`src/rtl/multi_cycle_shifter_if.sv`:
```
// Request/response bundle for multi_cycle_shifter.
// master drives requests, slave returns the result.
interface multi_cycle_shifter_if #(
  parameter int WIDTH = 32
);
  logic             start;
  logic [WIDTH-1:0] dataA;
  logic [WIDTH-1:0] dataB;
  logic [5:0]       Signal;
  logic             busy;
  logic             done;
  logic             err;
  logic [WIDTH-1:0] dataOut;

  modport master (
    output start, dataA, dataB, Signal,
    input  busy, done, err, dataOut
  );

  modport slave (
    input  start, dataA, dataB, Signal,
    output busy, done, err, dataOut
  );
endinterface

```
`src/rtl/multi_cycle_shifter.sv`:
```
// Iterative SLL/SRL/SRA shifter, up to STEP bits per clock.
// Define SHIFTER_ROTATE_EN to add ROL/ROR.
module multi_cycle_shifter #(
  parameter int WIDTH = 32,
  parameter int STEP  = 4
) (
  input  logic                 clk,
  input  logic                 reset,
  multi_cycle_shifter_if.slave bus
);
  localparam int SHW = $clog2(WIDTH);
  localparam logic [SHW:0] STEP_W  = (SHW+1)'(STEP);
`ifdef SHIFTER_ROTATE_EN
  localparam logic [SHW:0] WIDTH_W = (SHW+1)'(WIDTH);
`endif

  localparam logic [5:0] OP_SLL = 6'b000000;
  localparam logic [5:0] OP_SRL = 6'b000010;
  localparam logic [5:0] OP_SRA = 6'b000011;
  localparam logic [5:0] OP_ROL = 6'b000100;
  localparam logic [5:0] OP_ROR = 6'b000110;

  typedef enum logic [1:0] {IDLE, SHIFT, DONE} state_e;

  state_e           state_q;
  logic [WIDTH-1:0] w_q;
  logic [WIDTH-1:0] w_d;
  logic [WIDTH-1:0] out_q;
  logic [SHW:0]     rem_q;
  logic [SHW:0]     k;
  logic [5:0]       op_q;
  logic             ok_q;
  logic             busy_q;
  logic             done_q;
  logic             err_q;
  logic             legal;
  logic             unused_b;

  assign unused_b    = ^bus.dataB[WIDTH-1:SHW];
  assign bus.busy    = busy_q;
  assign bus.done    = done_q;
  assign bus.err     = err_q;
  assign bus.dataOut = out_q;

  always_comb begin
    legal = 1'b0;
    case (bus.Signal)
      OP_SLL, OP_SRL, OP_SRA: legal = 1'b1;
`ifdef SHIFTER_ROTATE_EN
      OP_ROL, OP_ROR:         legal = 1'b1;
`endif
      default:                legal = 1'b0;
    endcase
  end

  always_comb begin
    k   = (rem_q > STEP_W) ? STEP_W : rem_q;
    w_d = w_q;
    case (op_q)
      OP_SLL: w_d = w_q << k;
      OP_SRL: w_d = w_q >> k;
      OP_SRA: w_d = $signed(w_q) >>> k;
`ifdef SHIFTER_ROTATE_EN
      OP_ROL: w_d = (w_q << k) | (w_q >> (WIDTH_W - k));
      OP_ROR: w_d = (w_q >> k) | (w_q << (WIDTH_W - k));
`endif
      default: w_d = w_q;
    endcase
  end

  // Zero-amount and illegal requests still pass one SHIFT edge,
  // so every request reports done no earlier than one cycle in.
  always_ff @(posedge clk) begin
    if (reset) begin
      state_q <= IDLE;
      w_q     <= '0;
      out_q   <= '0;
      rem_q   <= '0;
      op_q    <= '0;
      ok_q    <= 1'b0;
      busy_q  <= 1'b0;
      done_q  <= 1'b0;
      err_q   <= 1'b0;
    end else begin
      case (state_q)
        IDLE: begin
          if (bus.start) begin
            w_q     <= bus.dataA;
            op_q    <= bus.Signal;
            rem_q   <= {1'b0, bus.dataB[SHW-1:0]};
            ok_q    <= legal;
            err_q   <= 1'b0;
            busy_q  <= 1'b1;
            state_q <= SHIFT;
          end
        end
        SHIFT: begin
          w_q   <= w_d;
          rem_q <= rem_q - k;
          if (rem_q <= STEP_W) begin
            state_q <= DONE;
            done_q  <= 1'b1;
            out_q   <= ok_q ? w_d : '0;
            err_q   <= ~ok_q;
          end
        end
        DONE: begin
          state_q <= IDLE;
          done_q  <= 1'b0;
          busy_q  <= 1'b0;
        end
        default: state_q <= IDLE;
      endcase
    end
  end
endmodule

```
`src/flat_wrapper.sv`:
```
// flat-port wrapper written by rule: the top's interface ports become plain ports
module multi_cycle_shifter_flat 
#(
  parameter int WIDTH = 32,
  parameter int STEP  = 4
)
  (clk, reset, bus_start, bus_dataA, bus_dataB, bus_Signal, bus_busy, bus_done, bus_err, bus_dataOut);
  multi_cycle_shifter_if #(.WIDTH(WIDTH)) bus_i ();
  input  logic clk;
  input  logic reset;
  input wire logic [$bits(bus_i.start)-1:0] bus_start;
  input wire logic [$bits(bus_i.dataA)-1:0] bus_dataA;
  input wire logic [$bits(bus_i.dataB)-1:0] bus_dataB;
  input wire logic [$bits(bus_i.Signal)-1:0] bus_Signal;
  output wire logic [$bits(bus_i.busy)-1:0] bus_busy;
  output wire logic [$bits(bus_i.done)-1:0] bus_done;
  output wire logic [$bits(bus_i.err)-1:0] bus_err;
  output wire logic [$bits(bus_i.dataOut)-1:0] bus_dataOut;
  assign bus_i.start = bus_start;
  assign bus_i.dataA = bus_dataA;
  assign bus_i.dataB = bus_dataB;
  assign bus_i.Signal = bus_Signal;
  assign bus_busy = bus_i.busy;
  assign bus_done = bus_i.done;
  assign bus_err = bus_i.err;
  assign bus_dataOut = bus_i.dataOut;
  multi_cycle_shifter #(.WIDTH(WIDTH), .STEP(STEP)) u_core (.clk(clk), .reset(reset), .bus(bus_i));
endmodule
```
`config.mk`:
```
export PLATFORM = ihp-sg13g2
export DESIGN_NAME = multi_cycle_shifter_flat
export DESIGN_NICKNAME = d
export VERILOG_FILES = /design/src/rtl/multi_cycle_shifter_if.sv /design/src/rtl/multi_cycle_shifter.sv /design/src/flat_wrapper.sv
export SDC_FILE = /design/constraint.sdc
export NUM_CORES = 1
export LEC_CHECK = 0
export BUFFER_PORTS_ARGS = -buffer_cell sg13g2_buf_2
export CELL_PAD_IN_SITES_DETAIL_PLACEMENT = 0
export CELL_PAD_IN_SITES_GLOBAL_PLACEMENT = 1
export CORE_MARGIN = 20
export CORE_UTILIZATION = 40
export CTS_CLUSTER_DIAMETER = 200
export DETAILED_ROUTE_END_ITERATION = 7
export HOLD_SLACK_MARGIN = 0.03
export PLACE_DENSITY_LB_ADDON = 0.1
export SLEW_MARGIN = 20
export SYNTH_ARGS = -nofsm -noshare
export SYNTH_HDL_FRONTEND = slang
export SYNTH_SLANG_ARGS = --single-unit
```
`constraint.sdc`:
```
create_clock -name clk -period 2 [get_ports clk]
set_clock_uncertainty 0.15 [all_clocks]
set_input_delay 0.4 -clock clk [delete_from_list [all_inputs] [get_ports clk]]
set_output_delay 0.4 -clock clk [all_outputs]
set_load 0.02 [all_outputs]
```
==> impl_metrics.json, run 1 <==
{
  "outcome": "finished, violations left",
  "violations": "fanout limit",
  "first_global_vias": 6949,
  "grt_util_all_layers_pct": 9.33,
  "syn_area_um2": 11600,
  "ctsHoldBuffers": 0,
  "wl_metal2_um": 14600,
  "diodes": 0,
  "place_hpwl_um": 24800,
  "fillers": 1761,
  "ctsResizeCount": 0,
  "antenna_left": 0,
  "crit_buf_inv": 1,
  "wl_metal4_um": 1740,
  "synthToLayoutAreaGrowth_pct": 20.9,
  "instances_no_fill": 1079,
  "num_rows": 44,
  "start_kind": "flop",
  "drtIter0Drc": 439,
  "fmax_mhz": 530,
  "p_leak_nw": 944,
  "synthCells": 844,
  "final_nets": 1140,
  "path_class": "reg2reg",
  "vdd_drop_max_uv": 7670,
  "grt_setup_unrepaired": "false",
  "drv_slew": 0,
  "grt_max_degree": 17,
  "wire_per_inst_um": 28.6,
  "port_buffers": 80,
  "fin_ws_ps": 114,
  "start_util_pct": 41.0,
  "cp_cell_sequence": "or4_1 -> nor3_1 -> buf_1 -> a221oi_1 -> o21ai_1 -> nor2_1 -> o21ai_1",
  "worstSetupEndpointType": "flop",
  "powerDensity_nw_per_um2": 394,
  "fin_crit_ps": 1890,
  "antenna_found_initial": 0,
  "die_x_um": 210,
  "r2r_slack_ps": 110,
  "cp.arrival_ps": 1910,
  "tapCellCount": 0,
  "wl_metal3_um": 14500,
  "drive_above_1_share_pct": 11.3,
  "drc": 0,
  "fin_area_um2": 14000,
  "post-cts-setup-buffer-count": 0,
  "grt_pass1_wl_um": 47900,
  "synth_common_cells": "o21ai_1 (129), nand2_1 (100), a21oi_1 (96), buf_1 (86), dfrbpq_1 (82)",
  "fanout_violations": 1,
  "cts_tree": "built",
  "yosysMostFrequentCell": "o21ai_1",
  "slowest_stage": "nor3_1",
  "drt-pass1-iter-count": 5,
  "crit_fanout": 6,
  "maxCapViolCount": 0,
  "path_clk_slew_ps": 30,
  "synth_top_area_share_pct": 34.6,
  "cts_buffers": 17,
  "path_delay_family": "simple AND/OR/NAND/NOR gates",
  "die_area_um2": 44200,
  "finalHoldViolations": 0,
  "synth.ff_latch_count": 82,
  "dpl.cell_count": 1048,
  "yosysWarnings": 1,
  "cts-root-buf": "buf_8",
  "post-place-ws_ps": 141,
  "pin_count": 108,
  "synth.avg_cell_area_um2": 13.7,
  "vias": 6867,
  "crit_top_cell": "o21ai_1",
  "clkLatencyLatePin_ps": 310,
  "routed_wl_um": 30900,
  "yosysTopAreaCell": "dfrbpq_1",
  "overflow": 0,
  "worstHoldPathType": "in2reg",
  "relSlewSlack_pct": 77.1,
  "yosys-top-cells-area": "dfrbpq_1 (35%), o21ai_1 (10%), mux2_1 (7.7%)",
  "synth_cell_types": 32,
  "htreeDepth": 4,
  "avgViaCountPerCell": 6.36,
  "die_h_um": 210,
  "period_share_pct": 94.3,
  "tns_ps": 0,
  "cts.sinks": 82,
  "crit_required_ps": 2020,
  "cts.path.max_buffers": 2,
  "gp_congestion": 0.532,
  "setup_violations": 0,
  "yosys_most_used_dff": "dfrbpq_1",
  "core_area_um2": 28300,
  "yosysSeqAreaShare_pct": 34.6,
  "max_stage_delay_ps": 480,
  "dpl-instance-area_um2": 13200,
  "worst_slew_pin_slew_ps": 575
}
[per-layer routing]
metal	track usage [%]	part of all wire, %	vias up
Metal4	0.189	5.6	6
Metal3	15.7	47	265
Metal1	-	-	3457
Metal5	0	0.24	-
Metal2	22.2	47	3139
[cells in the final DEF (no fill, tap or decap), types with 6 or more instances in the layout]
master	instances
a21oi_1	96
a221oi_1	27
a22oi_1	31
and2_1	21
buf_1	131
buf_16	16
buf_2	99
dfrbpq_1	82
inv_1	36
mux2_1	49
mux4_1	11
nand2_1	100
nand2b_1	16
nand3_1	29
nand4_1	6
nor2_1	43
nor2b_1	16
nor3_1	17
nor4_1	6
o21ai_1	129
or2_1	6
tiehi	82
[logic make-up (layout without fill, tap and decap cells)]
logic type	count (synthesis)	after routing	synth area share, %
flops	82	82	34.6
mux	60	60	11.3
other cells	1	82	0.0626
simple gates	282	282	21.0
compound gates	288	288	24.4
buf+inv	131	285	8.61
[power by group]
group | internal (mW) | switching (mW)
clock network | 1.22 | 0.583
logic | 0.487 | 0.775
registers | 2.36 | 0.0990
total | 4.07 | 1.46
[state kept, by name (all words and copies together), names as in the netlist]
signal	flops
u_core.bus.dataOut	32
u_core.bus.err	1
u_core.bus.busy	1
u_core.op_q	6
u_core.state_q	2
u_core.rem_q	6
u_core.w_q	32
u_core.bus.done	1
u_core.ok_q	1
[stage by stage]
step | util (%) | total power [mW] | hold slack [ps]
detailed placement | 46.7 | 3.72 | 125
CTS | 49.6 | 5.55 | 79.2
global placement | 46.7 | 3.70 | 121
floorplan | - | 3.32 | 128
finish | 49.6 | 5.53 | 97.9
global route | 49.6 | 5.77 | 82.3
[path summary, 6_finish.rpt]
| check | startpoint | to | depth (start not counted) |
|---|---|---|---|
| worst max-delay path | u_core.op_q[2]$_SDFFE_PP0P_ | u_core.bus.dataOut[4]$_SDFFE_PP0P_ | 7 |
| worst min-delay path | reset | u_core.rem_q[1]$_SDFFE_PP0P_ | 2 |
| worst max register to register | u_core.op_q[2]$_SDFFE_PP0P_ | u_core.bus.dataOut[4]$_SDFFE_PP0P_ | 7 |
| worst min register to register | u_core.bus.dataOut[3]$_SDFFE_PP0P_ | u_core.bus.dataOut[3]$_SDFFE_PP0P_ | 2 |
[worst register-to-register path, stage by stage (launching register included)]
cell      delay [ps]
dfrbpq_1         220
or4_1            260
nor3_1           480
buf_1            250
a221oi_1         110
o21ai_1           90
nor2_1           100
o21ai_1          100
[cell type report]
type	instances	area, um^2	share of cell area (%)
tie cells	82	595	4.24
inverters	22	120	0.854
repair buffers	232	1890	13.5
clock inverters	14	76.2	0.544
multi-input cells	630	6580	46.9
flip-flops and latches	82	4020	28.7
clock buffers	17	749	5.34
No activity file was read; power rests on OpenSTA's default activity.
==> inputs of run 2 (changes only) <==
--- a/config.mk
+++ b/config.mk
@@ -12,8 +12,10 @@
 export CORE_UTILIZATION = 40
 export CTS_CLUSTER_DIAMETER = 200
 export DETAILED_ROUTE_END_ITERATION = 7
+export GPL_ROUTABILITY_DRIVEN = 1
 export HOLD_SLACK_MARGIN = 0.03
 export PLACE_DENSITY_LB_ADDON = 0.1
+export RECOVER_POWER = 100
 export SLEW_MARGIN = 20
 export SYNTH_ARGS = -nofsm -noshare
 export SYNTH_HDL_FRONTEND = slang
==> run 2 against run 1 <==
Compared with the run above:
- final area fell by 0.57%
- setup slack got worse by 9.0 ps
- largest power group unchanged
- sequential cell count did not move
- final cell count stayed put
- the run still ends with fanout limit unresolved
- via count down 0.22%
- first-iteration DRC count unchanged
- fmax down 0.48%
- total power about the same
- clock power about the same
==> impl_metrics.json, run 2 (synthesized netlist as in run 1, its figures left out) <==
{
  "gp_congestion": 0.532,
  "final_nets": 1140,
  "htreeDepth": 4,
  "die_area_um2": 44200,
  "path_delay_family": "simple AND/OR/NAND/NOR gates",
  "cts.sinks": 82,
  "avgViaCountPerCell": 6.35,
  "period_share_pct": 94.7,
  "dpl-instance-area_um2": 13200,
  "first_global_vias": 6949,
  "maxCapViolCount": 0,
  "drt-pass1-iter-count": 5,
  "worstRegToRegCells": 7,
  "slowest_stage": "nor3_1",
  "wire_per_inst_um": 28.6,
  "path_class": "reg2reg",
  "crit_fanout": 6,
  "drive_above_1_share_pct": 7.69,
  "die_h_um": 210,
  "final_common_cell": "buf_1",
  "power.total_mw": 5.53,
  "rr_endpoint": "u_core.bus.dataOut[4]$_SDFFE_PP0P_",
  "port_buffers": 80,
  "fmax_mhz": 528,
  "crit_top_cell": "o21ai_1",
  "cp.arrival_ps": 1920,
  "antenna_left": 0,
  "worst_slew_pin_slew_ps": 602,
  "wl_metal3_um": 14600,
  "fin_crit_ps": 1890,
  "max_stage_delay_ps": 500,
  "drtIter0Drc": 439,
  "num_rows": 44,
  "crit_required_ps": 2020,
  "p_leak_nw": 944,
  "vias": 6852,
  "rr_startpoint": "u_core.op_q[2]$_SDFFE_PP0P_",
  "tns_ps": 0,
  "violations": "fanout limit",
  "most-common-layout-cells": "buf_1 (169), o21ai_1 (129), nand2_1 (100)",
  "holdCritStartpoint": "reset",
  "fin_area_um2": 13900,
  "die_x_um": 210,
  "start_kind": "flop",
  "vdd_drop_max_uv": 7630,
  "fanout_violations": 1,
  "finalHoldViolations": 0,
  "relSlewSlack_pct": 76.0,
  "routed_wl_um": 30800,
  "ctsHoldBuffers": 0,
  "post-cts-setup-buffer-count": 0,
  "grt_util_all_layers_pct": 9.33,
  "outcome": "finished, violations left",
  "cts-root-buf": "buf_8",
  "min_path_cells": 2,
  "ctsResizeCount": 0,
  "core_area_um2": 28300,
  "setup_violations": 0,
  "diodes": 0,
  "postLayoutCoreUtil_pct": 49.3,
  "drc": 0,
  "cp_cell_sequence": "or4_1 -> nor3_1 -> buf_1 -> a221oi_1 -> o21ai_1 -> nor2_1 -> o21ai_1",
  "powerDensity_nw_per_um2": 396,
  "path_clk_slew_ps": 30,
  "pin_count": 108,
  "wl_metal4_um": 1680,
  "synthToLayoutAreaGrowth_pct": 20.2,
  "whs_ps": 98.7,
  "clkLatencyLatePin_ps": 310,
  "start_util_pct": 41.0,
  "grt_setup_unrepaired": "false",
  "worstSetupEndpointType": "flop",
  "min_to": "u_core.rem_q[1]$_SDFFE_PP0P_",
  "r2r_slack_ps": 110,
  "grt_max_degree": 17,
  "cts.path.max_buffers": 2,
  "worstHoldPathType": "in2reg",
  "tapCellCount": 0,
  "place_hpwl_um": 24800,
  "crit_buf_inv": 1,
  "wl_metal2_um": 14600,
  "grt_pass1_wl_um": 47900,
  "cts_buffers": 17,
  "drv_slew": 0,
  "overflow": 0,
  "cts_tree": "built",
  "antenna_found_initial": 0
}
-- run 2: cell types whose count changed in the layout (fill, tap and decap cells not counted) --
cell | before | now
buf_1 | 131 | 169
buf_2 | 99 | 61
nor4_1 | 6 | 7
nor4_2 | 2 | 1
-- run 2: worst max-delay path by stage --
stage	start	endpoint	slack, ps	cells after the start
after floorplan	u_core.rem_q[2]$_SDFFE_PP0P_	u_core.w_q[16]$_SDFFE_PP0P_	520	7
after global placement	u_core.op_q[5]$_SDFFE_PP0P_	u_core.bus.dataOut[4]$_SDFFE_PP0P_	170	7
after detailed placement	u_core.op_q[2]$_SDFFE_PP0P_	u_core.bus.dataOut[4]$_SDFFE_PP0P_	140	7
after CTS	u_core.rem_q[5]$_SDFFE_PP0P_	u_core.w_q[16]$_SDFFE_PP0P_	140	7
after global routing	u_core.rem_q[5]$_SDFFE_PP0P_	u_core.bus.dataOut[28]$_SDFFE_PP0P_	10	9
final	u_core.op_q[2]$_SDFFE_PP0P_	u_core.bus.dataOut[4]$_SDFFE_PP0P_	110	7
-- run 2: through the flow --
| step | cells | setup slack (ps) |
|---|---|---|
| 2_1_floorplan | 925 | 522 |
| 3_3_place_gp | 1048 | 168 |
| 3_5_place_dp | 1048 | 141 |
| 4_1_cts | 1079 | 138 |
| 5_1_grt | 1079 | 12.3 |
| 6_report | 1079 | 105 |
-- run 2: area by class of cell --
type	instances	area, um^2
fillers	1772	14300
clock buffers	17	749
repair buffers	232	1820
multi-input cells	630	6560
tie cells	82	595
inverters	22	120
flip-flops and latches	82	4020
clock inverters	14	76.2
-- run 2: metal layers --
| metal | vias up | share of wire (%) | GRT usage, % |
|---|---|---|---|
| Metal4 | 2 | 5.4 | 0.189 |
| Metal5 | - | 0.023 | 0 |
| Metal1 | 3459 | - | - |
| Metal3 | 255 | 47 | 15.7 |
| Metal2 | 3136 | 47 | 22.2 |
-- run 2: report_power, final --
group / internal (mW) / total [mW] / switching, mW
registers: 2.36 / 2.46 / 0.0984
clock network: 1.22 / 1.81 / 0.586
logic: 0.484 / 1.26 / 0.777
total: 4.06 / 5.53 / 1.46
==> inputs of run 3 (changes only) <==
--- a/config.mk
+++ b/config.mk
@@ -8,9 +8,11 @@
 export BUFFER_PORTS_ARGS = -buffer_cell sg13g2_buf_2
 export CELL_PAD_IN_SITES_DETAIL_PLACEMENT = 0
 export CELL_PAD_IN_SITES_GLOBAL_PLACEMENT = 1
-export CORE_MARGIN = 20
+export CORE_ASPECT_RATIO = 0.9
+export CORE_MARGIN = 18
 export CORE_UTILIZATION = 40
 export CTS_CLUSTER_DIAMETER = 200
+export CTS_CLUSTER_SIZE = 8
 export DETAILED_ROUTE_END_ITERATION = 7
 export GPL_ROUTABILITY_DRIVEN = 1
 export HOLD_SLACK_MARGIN = 0.03
==> run 3 against run 2 <==
Compared with the run above:
- fmax up 1.6%
- worst hold slack better by 26 ps
- setup slack better by 30 ps
- the run still ends with fanout limit unresolved
==> impl_metrics.json, run 3 (synthesized netlist as in run 1, its figures left out) <==
{
  "outcome": "finished, violations left",
  "violations": "fanout limit",
  "fin_crit_ps": 1860,
  "post-place-ws_ps": 174,
  "cts-root-buf": "buf_8",
  "fmax_mhz": 536,
  "worstHoldPathType": "in2reg",
  "first_global_vias": 7124,
  "drtIter0Drc": 537,
  "startpoint": "u_core.rem_q[2]$_SDFFE_PP0P_",
  "crit_fanout": 8,
  "cp_cell_sequence": "nor4_2 -> buf_2 -> buf_1 -> mux2_1 -> a221oi_1 -> a21oi_1",
  "multi_input_area_um2": 6580,
  "period_share_pct": 93.2,
  "wl_metal2_um": 14700,
  "path_delay_family": "buffers and inverters",
  "min_path_cells": 2,
  "post-cts-setup-buffer-count": 0,
  "relSlewSlack_pct": 83.3,
  "start_util_pct": 40.8,
  "holdCritStartpoint": "reset",
  "whs_ps": 124,
  "seq_area_um2": 4020,
  "wire_per_inst_um": 29.0,
  "cts.sinks": 82,
  "crit_buf_inv": 2,
  "grt_util_all_layers_pct": 9.83,
  "place_hpwl_um": 24900,
  "vdd_drop_max_uv": 10000,
  "final_nets": 1134,
  "die_h_um": 198,
  "antenna_found_initial": 0,
  "routed_wl_um": 31100,
  "clkLatencyLatePin_ps": 300,
  "crit_required_ps": 2030,
  "grt_pass1_wl_um": 48400,
  "setup_violations": 0,
  "num_rows": 42,
  "worstRegToRegCells": 6,
  "worst_slew_pin_slew_ps": 420,
  "rr_startpoint": "u_core.rem_q[2]$_SDFFE_PP0P_",
  "overflow": 0,
  "wl_metal4_um": 1350,
  "die_area_um2": 42600,
  "pin_count": 108,
  "most-common-layout-cells": "buf_1 (162), o21ai_1 (129), nand2_1 (100)",
  "drc": 0,
  "cts_tree": "built",
  "fillers": 1776,
  "powerDensity_nw_per_um2": 396,
  "p_leak_nw": 961,
  "drive_above_1_share_pct": 7.92,
  "fanout_violations": 1,
  "cts.path.max_buffers": 2,
  "vias": 6882,
  "avgViaCountPerCell": 6.41,
  "finalHoldViolations": 0,
  "wl_metal3_um": 14800,
  "ctsResizeCount": 0,
  "cts_buffers": 17,
  "maxCapViolCount": 0,
  "tapCellCount": 0,
  "path_clk_slew_ps": 30,
  "path_class": "reg2reg",
  "slowest_stage": "nor4_2",
  "synthToLayoutAreaGrowth_pct": 20.1,
  "tns_ps": 0,
  "cp.arrival_ps": 1890,
  "die_x_um": 215,
  "fin_ws_ps": 135,
  "grt_setup_unrepaired": "false",
  "max_stage_delay_ps": 370,
  "port_buffers": 80,
  "antenna_left": 0,
  "ctsHoldBuffers": 0,
  "grt_max_degree": 17,
  "diodes": 0,
  "gp_congestion": 0.550,
  "drv_slew": 0,
  "core_area_um2": 28400,
  "htreeDepth": 4,
  "drt-pass1-iter-count": 5,
  "start_kind": "flop",
  "worstSetupEndpointType": "flop",
  "path_depth": 6,
  "final_common_cell": "buf_1"
}
==> run 3: cell count changes in the layout (fill, tap and decap cells not counted), sizes merged <==
| cell | change |
|---|---|
| buf | -6 |
==> run 3: power by group <==
| part | internal, mW | switching [mW] |
|---|---|---|
| Combinational | 0.493 | 0.763 |
| Sequential | 2.36 | 0.107 |
| Clock | 1.22 | 0.567 |
==> run 3: area by class of cell <==
type,instances,area share (%)
multi-input cells,630,47.2
inverters,22,0.860
tie cells,82,4.27
repair buffers,226,12.9
clock inverters,14,0.547
clock buffers,17,5.38
flip-flops and latches,82,28.8
==> run 3: metrics by stage <==
| stage | total power [mW] | instance area, um^2 | std cells | utilization [%] |
|---|---|---|---|---|
| finish | 5.51 | 13900 | 1073 | 49.0 |
| global route | 5.76 | 13900 | 1073 | 49.0 |
| CTS | 5.54 | 14000 | 1073 | 49.2 |
| detailed placement | 3.73 | 13200 | 1042 | 46.3 |
| global placement | 3.71 | 13200 | 1042 | 46.3 |
| floorplan | 3.32 | 12200 | 925 | - |
==> run 3: final timing paths <==
| check | end | slack (ps) |
|---|---|---|
| setup / recovery | u_core.w_q[16]$_SDFFE_PP0P_ | 140 |
| hold / removal | u_core.bus.done$_SDFFE_PP0P_ | 120 |
| setup reg to reg | u_core.w_q[16]$_SDFFE_PP0P_ | 140 |
| hold reg to reg | u_core.bus.dataOut[26]$_SDFFE_PP0P_ | 130 |
==> run 3: layer usage <==
| layer | vias to the layer above | share of wire (%) | track usage, % |
|---|---|---|---|
| Metal5 | - | 0.83 | 0.149 |
| Metal4 | 20 | 4.3 | 0.102 |
| Metal3 | 265 | 48 | 16.7 |
| Metal2 | 3159 | 47 | 22.9 |
| Metal1 | 3438 | - | - |
